### src/rtl/median_pkg.sv
// rtl/median_pkg.sv - shared types and tap-offset helpers for the median frame sequencer
package median_pkg;

    typedef enum logic [1:0] {
        IDLE  = 2'd0,
        FETCH = 2'd1,
        WAIT  = 2'd2,
        WRITE = 2'd3
    } state_t;

    localparam int NTAPS = 9;

    localparam logic signed [1:0] OFF_NEG  = -2'sd1;
    localparam logic signed [1:0] OFF_ZERO = 2'sd0;
    localparam logic signed [1:0] OFF_POS  = 2'sd1;

    // Row offset of tap k: rows -1, 0, +1 in groups of three taps
    function automatic logic signed [1:0] tap_row_off(input logic [3:0] k);
        if (k < 4'd3)      return OFF_NEG;
        else if (k < 4'd6) return OFF_ZERO;
        else               return OFF_POS;
    endfunction

    // Column offset of tap k: columns -1, 0, +1 repeating within each row
    function automatic logic signed [1:0] tap_col_off(input logic [3:0] k);
        case (k)
            4'd0, 4'd3, 4'd6: return OFF_NEG;
            4'd1, 4'd4, 4'd7: return OFF_ZERO;
            default:          return OFF_POS;
        endcase
    endfunction

endpackage

### src/rtl/median_win_addr.sv
// rtl/median_win_addr.sv - clamped 3x3 window read address for pixel (x,y), tap k
module median_win_addr
    import median_pkg::*;
#(
    parameter int WIDTH_LOG2 = 8
) (
    input  logic [WIDTH_LOG2-1:0]   i_x,
    input  logic [WIDTH_LOG2-1:0]   i_y,
    input  logic [3:0]              i_k,
    output logic [2*WIDTH_LOG2-1:0] o_addr
);

    // Two spare bits: one for the sign, one so that (W-1)+1 stays positive
    localparam int SW = WIDTH_LOG2 + 2;
    localparam logic signed [SW-1:0] C_MAX = SW'((1 << WIDTH_LOG2) - 1);

    logic signed [1:0]      w_drow;
    logic signed [1:0]      w_dcol;
    logic signed [SW-1:0]   w_sx;
    logic signed [SW-1:0]   w_sy;
    logic [WIDTH_LOG2-1:0]  w_rx;
    logic [WIDTH_LOG2-1:0]  w_ry;

    // Offset the pixel coordinates by the tap offsets and clamp to the image edges
    always_comb begin
        w_drow = tap_row_off(i_k);
        w_dcol = tap_col_off(i_k);
        w_sx   = $signed({2'b00, i_x}) + $signed({{WIDTH_LOG2{w_dcol[1]}}, w_dcol});
        w_sy   = $signed({2'b00, i_y}) + $signed({{WIDTH_LOG2{w_drow[1]}}, w_drow});

        if (w_sx < 0)           w_rx = '0;
        else if (w_sx > C_MAX)  w_rx = C_MAX[WIDTH_LOG2-1:0];
        else                    w_rx = w_sx[WIDTH_LOG2-1:0];

        if (w_sy < 0)           w_ry = '0;
        else if (w_sy > C_MAX)  w_ry = C_MAX[WIDTH_LOG2-1:0];
        else                    w_ry = w_sy[WIDTH_LOG2-1:0];
    end

    assign o_addr = {w_ry, w_rx};

endmodule

### src/rtl/median_frame_ctrl.sv
// rtl/median_frame_ctrl.sv - whole-frame 3x3 window sequencer feeding a serial median unit
module median_frame_ctrl
    import median_pkg::*;
#(
    parameter int WIDTH_LOG2 = 8
) (
    input  logic                    i_clk,
    input  logic                    i_rst_n,
    input  logic                    i_start,
    output logic                    o_busy,
    output logic                    o_done,
    output logic [2*WIDTH_LOG2-1:0] o_raddr,
    input  logic [7:0]              i_rdata,
    output logic [7:0]              o_mdi,
    output logic                    o_mdsi,
    input  logic [7:0]              i_mdo,
    input  logic                    i_mdso,
    output logic [2*WIDTH_LOG2-1:0] o_waddr,
    output logic [7:0]              o_wdata,
    output logic                    o_we
);

    localparam int AW = 2 * WIDTH_LOG2;
    localparam logic [WIDTH_LOG2-1:0] C_EDGE  = '1;
    localparam logic [3:0]            C_KLAST = 4'(NTAPS - 1);

    state_t                 r_state;
    state_t                 w_next;
    logic [WIDTH_LOG2-1:0]  r_x;
    logic [WIDTH_LOG2-1:0]  r_y;
    logic [3:0]             r_k;
    logic                   r_mdsi;
    logic                   r_done;
    logic [AW-1:0]          r_waddr;
    logic [7:0]             r_wdata;
    logic                   w_last_pix;
    logic                   w_tap_end;

    assign w_last_pix = (r_x == C_EDGE) && (r_y == C_EDGE);
    assign w_tap_end  = (r_k == C_KLAST);

    median_win_addr #(
        .WIDTH_LOG2 (WIDTH_LOG2)
    ) u_win_addr (
        .i_x    (r_x),
        .i_y    (r_y),
        .i_k    (r_k),
        .o_addr (o_raddr)
    );

    // State register
    always_ff @(posedge i_clk or negedge i_rst_n) begin
        if (!i_rst_n) r_state <= IDLE;
        else          r_state <= w_next;
    end

    // Next-state: nine fetch taps, wait for the median, one write per pixel
    always_comb begin
        w_next = r_state;
        case (r_state)
            IDLE:    if (i_start)   w_next = FETCH;
            FETCH:   if (w_tap_end) w_next = WAIT;
            WAIT:    if (i_mdso)    w_next = WRITE;
            WRITE:   w_next = w_last_pix ? IDLE : FETCH;
            default: w_next = IDLE;
        endcase
    end

    // Decoded outputs
    always_comb begin
        o_we   = (r_state == WRITE);
        o_busy = (r_state != IDLE);
    end

    // Pixel/tap counters, sample strobe, result register and done pulse
    always_ff @(posedge i_clk or negedge i_rst_n) begin
        if (!i_rst_n) begin
            r_x     <= '0;
            r_y     <= '0;
            r_k     <= '0;
            r_mdsi  <= 1'b0;
            r_done  <= 1'b0;
            r_waddr <= '0;
            r_wdata <= '0;
        end else begin
            r_done <= 1'b0;
            // One-cycle delay lines the strobe up with the synchronous-read data
            r_mdsi <= (r_state == FETCH);
            case (r_state)
                IDLE: begin
                    if (i_start) begin
                        r_x <= '0;
                        r_y <= '0;
                        r_k <= '0;
                    end
                end
                FETCH: begin
                    r_k <= w_tap_end ? 4'd0 : r_k + 4'd1;
                end
                WAIT: begin
                    if (i_mdso) begin
                        r_wdata <= i_mdo;
                        r_waddr <= {r_y, r_x};
                    end
                end
                WRITE: begin
                    r_x <= r_x + 1'b1;
                    if (r_x == C_EDGE) r_y <= r_y + 1'b1;
                    if (w_last_pix)    r_done <= 1'b1;
                end
                default: ;
            endcase
        end
    end

    assign o_mdi   = i_rdata;
    assign o_mdsi  = r_mdsi;
    assign o_done  = r_done;
    assign o_waddr = r_waddr;
    assign o_wdata = r_wdata;

endmodule

### config.mk
export PLATFORM = asap7
export DESIGN_NAME = median_frame_ctrl
export DESIGN_NICKNAME = d
export VERILOG_FILES = /design/src/rtl/median_pkg.sv /design/src/rtl/median_win_addr.sv /design/src/rtl/median_frame_ctrl.sv
export SDC_FILE = /design/constraint.sdc
export NUM_CORES = 1
export LEC_CHECK = 0
export BUFFER_PORTS_ARGS = -buffer_cell BUFx2_ASAP7_75t_R
export CORE_ASPECT_RATIO = 1.4
export CORE_UTILIZATION = 40
export CORNER = WC
export CTS_BUF_LIST = BUFx8_ASAP7_75t_R
export DETAILED_ROUTE_END_ITERATION = 6
export GPL_TIMING_DRIVEN = 0
export PLACE_DENSITY_LB_ADDON = 0.25
export SYNTH_ARGS = -nofsm -noshare
export SYNTH_HDL_FRONTEND = slang
export SYNTH_SLANG_ARGS = --single-unit
### constraint.sdc
# times in ps, capacitances in fF
create_clock -name i_clk -period 960 [get_ports i_clk]
set_clock_uncertainty 10 [all_clocks]
set_input_delay 192 -clock i_clk [delete_from_list [all_inputs] [get_ports i_clk]]
set_output_delay 192 -clock i_clk [all_outputs]
set_load 1 [all_outputs]
==> flow_summary_export.csv, run 1 <==
group,metric,value,unit
status,result_of_the_run,"complete, no violations",
synth,synth.yosys.warnings,1,
floorplan,core-area,117,sq um
drt,route.detailed.drc,0,
timing,fmax,1070,MHz
timing,finalSetupTns,0,ps
critical_path,worst_setup_path_start_kind,"flip-flop",
critical_path,crit_chain,"BUFx6f -> OR2x2 -> AND3x1 -> BUFx6f -> INVx6 -> AO21x1 -> AO21x1 -> BUFx6f -> FAx1 -> INVx1 -> OR3x1 -> OR4x1 -> BUFx6f -> INVx1 -> OR4x1 -> OA211x2 -> BUFx3 -> BUFx2",
timing,worst-slew-pin-transition,124,ps
pwr,internal-power,0.000190,W
pwr,seq_power_share,0.220,
global_routing,grt_pass1_vias,3496,
drt,m2_length,321,um
critical_path,critical_path.top_delay_family,"buffers and inverters",
timing,relative_max_transition_margin,0.612,
synth,synth_seq_cells,48,
pwr,sw_frac_of_total,0.387,
drt,ant_nets,0,
drt,viasPerCell,5.95,
cts,htree_levels,2,
synth,gate_count_after_technology_mapping,374,
timing,finalMaxSlewViolations,0,
critical_path,critical_path.max_fanout,6,
cts,cts_inserted_buffers,5,
critical_path,stage_delay_of_the_slowest_cell_on_the_critical_path,89,ps
cells_and_area,layout_common_cells,"104 x BUFx2_ASAP7_75t_R, 51 x INVx1_ASAP7_75t_R, 48 x DFFASRHQNx1_ASAP7_75t_R, 48 x TIEHIx1_ASAP7_75t_R",
drt,drt_first_pass_iters,4,
critical_path,setup.worst_path.class,"reg -> out",
timing,postLayoutSetupSlackWorst,22.7,ps
job,timing.max_cap.violations,0,
cts,tritoncts_num_sinks,48,
drt,drt-wirelength-per-cell,1.56,um
critical_path,worstPathRequired,758,ps
floorplan,initial_standard_cell_utilization_of_the_core,0.411,
global_routing,globalRoute.totalOverflow,0,
timing,hold_slack,92.3,ps
cells_and_area,fill_count,689,
floorplan,die_boundary_height,15.0,um
pwr,total_leakage_power,670,nW
synth,synth.cell_area,48.2,sq um
cells_and_area,leading_cell_type_in_the_layout_fill_and_taps_excluded,"BUFx2_ASAP7_75t_R",
drt,m3RoutedLength,488,um
drt,dr_wl_m4,68,um
timing,fin_crit_sh,0.976,
global_routing,overall_global_routing_usage,0.0697,
placement,place.detailed.hpwl,723,um
floorplan,ios,72,
cts,clk_root_buffer_cell,"BUFx8_ASAP7_75t_R",
critical_path,path_buf_inv,9,
floorplan,die_width,11.3,um
hold_path,worst_hold_path_type,"reg -> reg",
pwr,power.switching,0.000120,W
floorplan,fp.dieArea,169,sq um
global_routing,grt_pass1_wl,1.55,mm
timing,final-hold-violation-count,0,
cells_and_area,areaGrowthSynthToFinish,24.8,%
cts,tritoncts,"built",
critical_path,cpMostUsedCell,"BUFx6f_ASAP7_75t_R",
cts,path_clk_slew,28,ps
synth,netlist-cell-type-count,34,
placement,numPortBuffers,63,
timing,setup_viol,0,
cts,cts_max_path_buffers,2,
pwr,clock_power_share,0.103,
synth,post_synth.cell_area_avg,0.129,sq um
global_routing,grt_max_degree,21,
cells_and_area,n_antenna_cell,0,
drt,vias,3565,
cells_and_area,post_route_cells_drive_above_1_share,0.432,
timing,unrepaired_setup_endpoints_after_global_routing,"true",
drt,drt_wl_total,934,um
drt,drt-initial-drc-count,94,
placement,dpl_worst_slack,40.7,ps
cts,clkLatencyLatePin,70,ps
pwr,pwr_density_cell,5160,mW/mm^2
critical_path,crit_path_top_delay_cell,"DFFASRHQNx1_ASAP7_75t_R",
critical_path,worst_ep_arrival_time,735,ps
pwr,irDropWorstVdd,1.31,mV
critical_path,critPathCaptureType,"output pin",
synth,synth.yosys.seq_area_share,0.377,
pwr,proportion_of_power_drawn_by_combinational_gates,0.677,
floorplan,std_cell_rows,47,
placement,finalWeightedCongestion,0.553,
timing,final.min_clock_period,937,ps
cells_and_area,final_stage_net_count,527,
power groups by stage:
stage / registers, W / logic, W / clock network, W
2_1_floorplan: 0.0000687 / 0.000160 / 0
3_3_place_gp: 0.0000694 / 0.000206 / 0
3_5_place_dp: 0.0000695 / 0.000207 / 0
4_1_cts: 0.0000685 / 0.000210 / 0.0000325
5_1_grt: 0.0000692 / 0.000223 / 0.0000340
6_report: 0.0000684 / 0.000210 / 0.0000321
metal layers:
layer,track usage,up-vias,part of all wire
M1,-,1409,-
M2,0.143,1936,0.34
M3,0.147,169,0.52
M4,0.0163,51,0.073
M5,0.0321,0,0.059
M6,0,0,0
M7,0,-,0
flip-flops by register name, indices dropped and copies added, names as in the netlist:
signal and flops:
o_mdsi 1, r_state 2, o_waddr 16, r_k 4, o_wdata 8, o_done 1
r_y 8, r_x 8
synthesized netlist by cell type (all sizes together):
master | count | area (sq um)
AND2 | 20 | 1.75
AND3 | 9 | 0.787
AND4 | 3 | 0.335
AND5 | 2 | 0.233
AO21 | 33 | 2.89
AO32 | 6 | 0.700
AOI21 | 18 | 2.10
AOI211 | 1 | 0.175
BUF | 45 | 3.91
DFFASRHQN | 48 | 18.2
FA | 3 | 0.612
INV | 52 | 2.35
NAND2 | 25 | 2.19
NAND3 | 1 | 0.160
NOR2 | 4 | 0.350
NOR3 | 1 | 0.160
OA21 | 33 | 3.37
OA211 | 2 | 0.233
OAI21 | 14 | 1.63
OAI22 | 1 | 0.146
OR2 | 14 | 1.22
OR3 | 14 | 1.22
OR4 | 5 | 0.525
OR5 | 3 | 0.350
TIEHI | 1 | 0.0437
XNOR2 | 14 | 2.25
XOR2 | 2 | 0.321
cell families after synthesis:
kind of cell / share of synthesized area
buffers and inverters: 0.130
and+or+nand+nor: 0.193
other: 0.000907
DFF: 0.377
adders and majority gates: 0.0127
xor gates and xnor gates: 0.0532
AOI/OAI and AO/OA: 0.233
worst min-delay path, cell delays in order (launching register included):
cell and delay, ps:
DFFASRHQNx1_ASAP7_75t_R 79, INVx1_ASAP7_75t_R 16, AO21x1_ASAP7_75t_R 32
metrics by stage:
step | instance area (sq um) | cells | util | power [W]
2_1_floorplan | 50.3 | 421 | - | 0.000228
3_3_place_gp | 57.6 | 578 | 0.491 | 0.000275
3_5_place_dp | 58.1 | 580 | 0.496 | 0.000276
4_1_cts | 59.8 | 594 | 0.510 | 0.000311
5_1_grt | 60.2 | 599 | 0.513 | 0.000326
6_report | 60.2 | 599 | 0.513 | 0.000311
area by class of cell:
| type | count | area (sq um) | share of cell area |
|---|---|---|---|
| Buffer | 45 | 3.97 | 0.0659 |
| Clock buffer | 5 | 0.875 | 0.0145 |
| Clock inverter | 3 | 0.277 | 0.00460 |
| Inverter | 52 | 2.35 | 0.0390 |
| Multi-Input combinational cell | 228 | 23.7 | 0.394 |
| Sequential cell | 48 | 18.2 | 0.302 |
| Tap cell | 94 | 2.74 | 0.0456 |
| Tie cell | 48 | 2.10 | 0.0349 |
| Timing Repair Buffer | 76 | 5.95 | 0.0989 |
what timing repair did:
item | in CTS | in global routing
setup buffers | 6 | 5
endpoints found under the setup margin | 1 | 2
hold buffers | 0 | 0
resized for setup | 1 | 0
pin swaps | 2 | 5
path summary, 6_finish.rpt:
kind	start	to	slack, ps	cells after the start
min in group asynchronous	i_rst_n	o_waddr[3]	115	1
setup reg to reg	r_y[1]	r_state[0]	459	7
max in group asynchronous	i_rst_n	r_state[1]	701	3
setup / recovery	r_k[1]	o_raddr[15]	23	18
hold reg to reg	o_wdata[5]	o_wdata[5]	92	2
hold / removal	o_wdata[5]	o_wdata[5]	92	2
Power figures use the tool's default switching activity.
==> inputs of run 2 (changes only) <==
- CORE_UTILIZATION: 40 -> 58
==> flow_summary_export.csv, run 2 (synthesized netlist as in run 1, its figures left out) <==
group,metric,value,unit
critical_path,critical_path.top_delay_family,"buffers and inverters",
global_routing,m3_usage,0.212,
floorplan,fp.dieArea,124,sq um
drt,ant_nets,0,
critical_path,worst_setup_path_start_kind,"flip-flop",
timing,final.min_clock_period,934,ps
global_routing,overall_global_routing_usage,0.0938,
cells_and_area,leading_cell_type_in_the_layout_fill_and_taps_excluded,"BUFx2_ASAP7_75t_R",
global_routing,grtUsagem2,0.186,
cts,clkLatencyLatePin,70,ps
floorplan,std_cell_rows,39,
drt,drt_first_pass_iters,3,
critical_path,stage_delay_of_the_slowest_cell_on_the_critical_path,88,ps
critical_path,critical_path.max_fanout,4,
cells_and_area,areaGrowthSynthToFinish,23.7,%
global_routing,grt_max_degree,20,
floorplan,initial_standard_cell_utilization_of_the_core,0.597,
cells_and_area,final_stage_net_count,527,
cells_and_area,layout_common_cells,"105 x BUFx2_ASAP7_75t_R, 51 x INVx1_ASAP7_75t_R, 48 x DFFASRHQNx1_ASAP7_75t_R, 48 x TIEHIx1_ASAP7_75t_R",
critical_path,worstPathRequired,758,ps
critical_path,setup.worst_path.class,"reg -> out",
timing,finalMaxSlewViolations,0,
floorplan,ios,72,
timing,unrepaired_setup_endpoints_after_global_routing,"false",
placement,place.detailed.hpwl,723,um
hold_path,worst_hold_path_type,"reg -> reg",
timing,fmax,1070,MHz
cts,tritoncts_num_sinks,48,
placement,numPortBuffers,63,
critical_path,path_buf_inv,9,
pwr,total_leakage_power,667,nW
cells_and_area,post_route_cells_drive_above_1_share,0.432,
drt,drt_wl_total,938,um
job,timing.max_cap.violations,0,
cts,htree_levels,2,
floorplan,die_boundary_height,12.8,um
global_routing,m4_usage,0.0243,
cts,tritoncts,"built",
floorplan,core-area,80.7,sq um
cts,cts_inserted_buffers,5,
status,result_of_the_run,"complete, no violations",
timing,hold_slack,92.6,ps
timing,finalSetupTns,0,ps
placement,finalWeightedCongestion,0.550,
cells_and_area,n_antenna_cell,0,
critical_path,crit_path_top_delay_cell,"DFFASRHQNx1_ASAP7_75t_R",
timing,relative_max_transition_margin,0.570,
drt,route.detailed.drc,0,
timing,postLayoutSetupSlackWorst,25.5,ps
cells_and_area,flip_flop_count_of_the_largest_register_after_layout,16,
pwr,irDropWorstVdd,1.97,mV
drt,viasPerCell,6.18,
cts,path_clk_slew,27,ps
cts,cts_max_path_buffers,2,
critical_path,worst_ep_arrival_time,732,ps
drt,vias,3605,
placement,dpl_worst_slack,39.3,ps
timing,fin_crit_sh,0.973,
global_routing,globalRoute.totalOverflow,0,
global_routing,most_utilized_layer_in_the_global_route_result,"M3",
floorplan,die_width,9.70,um
global_routing,grt_pass1_wl,1.54,mm
drt,drt-wirelength-per-cell,1.61,um
critical_path,crit_chain,"BUFx6f -> OR2x2 -> AND3x1 -> BUFx6f -> INVx6 -> AO21x1 -> AO21x1 -> FAx1 -> INVx1 -> BUFx3 -> BUFx2 -> BUFx2 -> BUFx2 -> AND4x2 -> AO21x1 -> AO32x1 -> AOI211x1 -> BUFx3",
global_routing,grt_pass1_vias,3353,
pwr,pwr_density_cell,5240,mW/mm^2
timing,final-hold-violation-count,0,
cts,clk_root_buffer_cell,"BUFx8_ASAP7_75t_R",
drt,drt-initial-drc-count,55,
timing,worst-slew-pin-transition,137,ps
critical_path,critPathCaptureType,"output pin",
timing,setup_viol,0,
## run 2: final timing paths
check	start	to	slack [ps]	cells after the start
min in group asynchronous	i_rst_n	o_done	118	1
worst max register to register	r_y[1]	r_state[0]	447	7
max in group asynchronous	i_rst_n	r_k[1]	675	3
worst max-delay path	r_k[0]	o_raddr[14]	26	18
worst min-delay path	o_wdata[2]	o_wdata[2]	93	2
worst min register to register	o_wdata[2]	o_wdata[2]	93	2
## run 2: routing by layer
metal | part of all wire | wire length [um] | vias up
M3 | 0.54 | 511 | 189
M5 | 0.046 | 43 | 0
M4 | 0.077 | 72 | 47
M1 | - | - | 1409
M6 | 0 | 0 | 0
M7 | 0 | 0 | -
M2 | 0.33 | 311 | 1960
## run 2: what timing repair did
| action | in CTS | in global routing |
|---|---|---|
| gates resized for setup | 1 | 3 |
| pin swaps | 2 | 6 |
| endpoints found under the setup margin | 1 | 3 |
| setup buffers | 10 | 3 |
| hold buffers | 0 | 0 |
## run 2: through the flow
| stage | utilization | total power (W) | instances | area (sq um) |
|---|---|---|---|---|
| finish | 0.738 | 0.000312 | 583 | 59.6 |
| global route | 0.738 | 0.000325 | 583 | 59.6 |
| CTS | 0.738 | 0.000313 | 582 | 59.6 |
| detailed placement | 0.713 | 0.000276 | 564 | 57.6 |
| global placement | 0.707 | 0.000273 | 562 | 57.1 |
| floorplan | - | 0.000228 | 421 | 50.3 |
## run 2: cell type report
class                      count  area, sq um
tap                           78         2.27
multi-input combinational    228         23.7
sequential                    48         18.2
inverter                      52         2.35
tie                           48         2.10
clock buffer                   6         1.05
buffer                        43         3.67
clock inverter                 2        0.175
timing repair buffer          78         6.08
fill                         434         21.1
## run 2: worst reg2reg max path, stage by stage, from the launching register on
cell                     delay (ps)
DFFASRHQNx1_ASAP7_75t_R         145
OR3x1_ASAP7_75t_R                79
OR2x2_ASAP7_75t_R                52
OR3x1_ASAP7_75t_R                63
OR4x1_ASAP7_75t_R                75
INVx1_ASAP7_75t_R                24
OA211x2_ASAP7_75t_R              44
AOI21x1_ASAP7_75t_R              15
## run 2: power by group
group,internal (W),switching [W]
Combinational,0.000111,0.0000996
Sequential,0.0000629,0.00000547
Clock,0.0000175,0.0000156
Total,0.000191,0.000121
==> inputs of run 3 (changes only) <==
- BUFFER_PORTS_ARGS: -buffer_cell BUFx2_ASAP7_75t_R -> unset
- CORE_UTILIZATION: 58 -> 60
- DONT_BUFFER_PORTS: unset -> 1
==> flow_summary_export.csv, run 3 (synthesized netlist as in run 1, its figures left out) <==
group,metric,value,unit
status,result_of_the_run,"complete, no violations",
drt,drt-wirelength-per-cell,1.75,um
drt,viasPerCell,6.48,
timing,worst-slew-pin-transition,133,ps
cts,clk_root_buffer_cell,"BUFx8_ASAP7_75t_R",
timing,fin_crit_sh,0.978,
timing,setup_viol,0,
cells_and_area,stdcell_count,516,
floorplan,core-area,77.0,sq um
cts,tritoncts_num_sinks,48,
drt,drt-initial-drc-count,99,
pwr,sw_frac_of_total,0.399,
hold_path,worst_hold_path_type,"in -> async",
drt,dr_wl_m4,82,um
floorplan,ios,72,
cts,tritoncts,"built",
drt,route.detailed.drc,0,
drt,m2_length,279,um
placement,place.detailed.instances,497,
critical_path,regToRegEndpoint,"o_done",
cells_and_area,regArea,18.2,sq um
floorplan,die_boundary_height,12.6,um
drt,drt_wl_total,905,um
placement,numPortBuffers,0,
timing,fmax,1070,MHz
cts,clkLatencyLatePin,69,ps
cells_and_area,areaGrowthSynthToFinish,13.2,%
critical_path,critPathCaptureType,"output pin",
global_routing,overall_global_routing_usage,0.0939,
critical_path,critical_path.max_fanout,7,
timing,unrepaired_setup_endpoints_after_global_routing,"false",
timing,relative_max_transition_margin,0.583,
floorplan,initial_standard_cell_utilization_of_the_core,0.626,
pwr,internal-power,0.000168,W
pwr,pwr_density_cell,5140,mW/mm^2
critical_path,setup.worst_path.class,"reg -> out",
critical_path,critical_path.reg2reg.startpoint,"r_y[1]",
global_routing,globalRoute.totalOverflow,0,
floorplan,fp.dieArea,121,sq um
critical_path,ff2ff_setup_slack,450,ps
critical_path,worst_setup_path_start_kind,"flip-flop",
cells_and_area,design_area,54.6,sq um
cts,cts_max_path_buffers,2,
drt,ant_nets,0,
critical_path,rr_worst_depth,6,
timing,finalMaxSlewViolations,0,
drt,m3RoutedLength,488,um
placement,place.detailed.hpwl,684,um
pwr,seq_power_share,0.243,
placement,dpl_worst_slack,58.2,ps
global_routing,grt_max_degree,49,
pwr,power.switching,0.000112,W
global_routing,grt_pass1_vias,3112,
placement,dpl-instance-area,52.5,sq um
floorplan,die_width,9.58,um
timing,postLayoutSetupSlackWorst,21.5,ps
timing,finalSetupTns,0,ps
timing,hold_slack,77.3,ps
global_routing,grt_pass1_wl,1.46,mm
drt,vias,3345,
timing,final.min_clock_period,939,ps
cells_and_area,final_stage_net_count,462,
cts,path_clk_slew,26,ps
cells_and_area,layout_common_cells,"51 x INVx1_ASAP7_75t_R, 48 x DFFASRHQNx1_ASAP7_75t_R, 48 x TIEHIx1_ASAP7_75t_R, 43 x BUFx2_ASAP7_75t_R",
cts,cts_inserted_buffers,5,
cts,htree_levels,2,
pwr,proportion_of_power_drawn_by_combinational_gates,0.640,
pwr,irDropWorstVdd,1.81,mV
cts,cts.hold.buffers_added,0,
placement,finalWeightedCongestion,0.591,
floorplan,std_cell_rows,38,
cells_and_area,leading_cell_type_in_the_layout_fill_and_taps_excluded,"INVx1_ASAP7_75t_R",
timing,final-hold-violation-count,0,
cells_and_area,post_route_cells_drive_above_1_share,0.348,
pwr,clock_power_share,0.117,
pwr,total_leakage_power,586,nW
cells_and_area,fill_count,433,
cells_and_area,flip_flop_count_of_the_largest_register_after_layout,16,
critical_path,worst_ep_arrival_time,737,ps
drt,drt_first_pass_iters,3,
critical_path,worstPathRequired,758,ps
job,timing.max_cap.violations,0,
cells_and_area,multi_input_area,23.7,sq um
cells_and_area,n_antenna_cell,0,
## run 3: cell count changes in the layout (fill, tap and decap cells not counted), sizes merged
cell  before  now
BUF      127   62
## run 3: final cells by class
cell class                 instances  share of cell area
buffer                            45              0.0727
clock buffer                       6              0.0192
clock inverter                     2             0.00321
inverter                          52              0.0430
multi-input combinational        228               0.435
sequential                        48               0.334
tap                               76              0.0406
tie                               48              0.0385
timing repair buffer              11              0.0147
## run 3: per-stage QoR
stage | total power (W) | util
finish | 0.000281 | 0.708
global route | 0.000293 | 0.708
CTS | 0.000280 | 0.703
detailed placement | 0.000245 | 0.681
global placement | 0.000243 | 0.681
floorplan | 0.000228 | -
## run 3: how the worst max path moves through the flow
stage           start     endpoint  cells after the start
3_3_place_gp   r_k[0]  o_raddr[15]                     17
2_1_floorplan  r_k[0]  o_raddr[15]                     17
4_1_cts        r_k[1]  o_raddr[15]                     17
6_report       r_k[1]  o_raddr[15]                     17
3_5_place_dp   r_k[0]  o_raddr[15]                     17
5_1_grt        r_k[1]  o_raddr[15]                     17
## run 3: power groups by stage
stage / registers [W] / clock network (W) / logic [W]
final: 0.0000681 / 0.0000330 / 0.000179
after global routing: 0.0000688 / 0.0000345 / 0.000189
after CTS: 0.0000682 / 0.0000334 / 0.000178
after detailed placement: 0.0000692 / 0 / 0.000176
after global placement: 0.0000692 / 0 / 0.000174
after floorplan: 0.0000687 / 0 / 0.000160
## run 3: routing by layer
layer,GRT usage,vias to the layer above,part of all wire
M7,0,-,0
M6,0,0,0
M5,0.0387,0,0.060
M4,0.0274,59,0.091
M3,0.206,196,0.54
M2,0.184,1811,0.31
M1,-,1279,-
## run 3: worst max-delay path, stage by stage, from the launching register on
cell and delay, ps:
DFFASRHQNx1_ASAP7_75t_R 88, BUFx6f_ASAP7_75t_R 31, OR2x2_ASAP7_75t_R 27, AND3x1_ASAP7_75t_R 44, BUFx6f_ASAP7_75t_R 33, INVx6_ASAP7_75t_R 14, AO21x1_ASAP7_75t_R 34, AO21x1_ASAP7_75t_R 36
BUFx6f_ASAP7_75t_R 29, FAx1_ASAP7_75t_R 40, INVx1_ASAP7_75t_R 31, OR3x1_ASAP7_75t_R 55, OR4x1_ASAP7_75t_R 65, BUFx6f_ASAP7_75t_R 36, INVx1_ASAP7_75t_R 14, OR4x1_ASAP7_75t_R 25
OA211x2_ASAP7_75t_R 37, BUFx3_ASAP7_75t_R 26
## run 3: what timing repair did
item                       CTS  global route
hold endpoints to repair     0             0
gates cloned                 0             0
pin swaps                    2             2
setup buffers                5             6
setup endpoints to repair    1             2
resized for setup            1             0
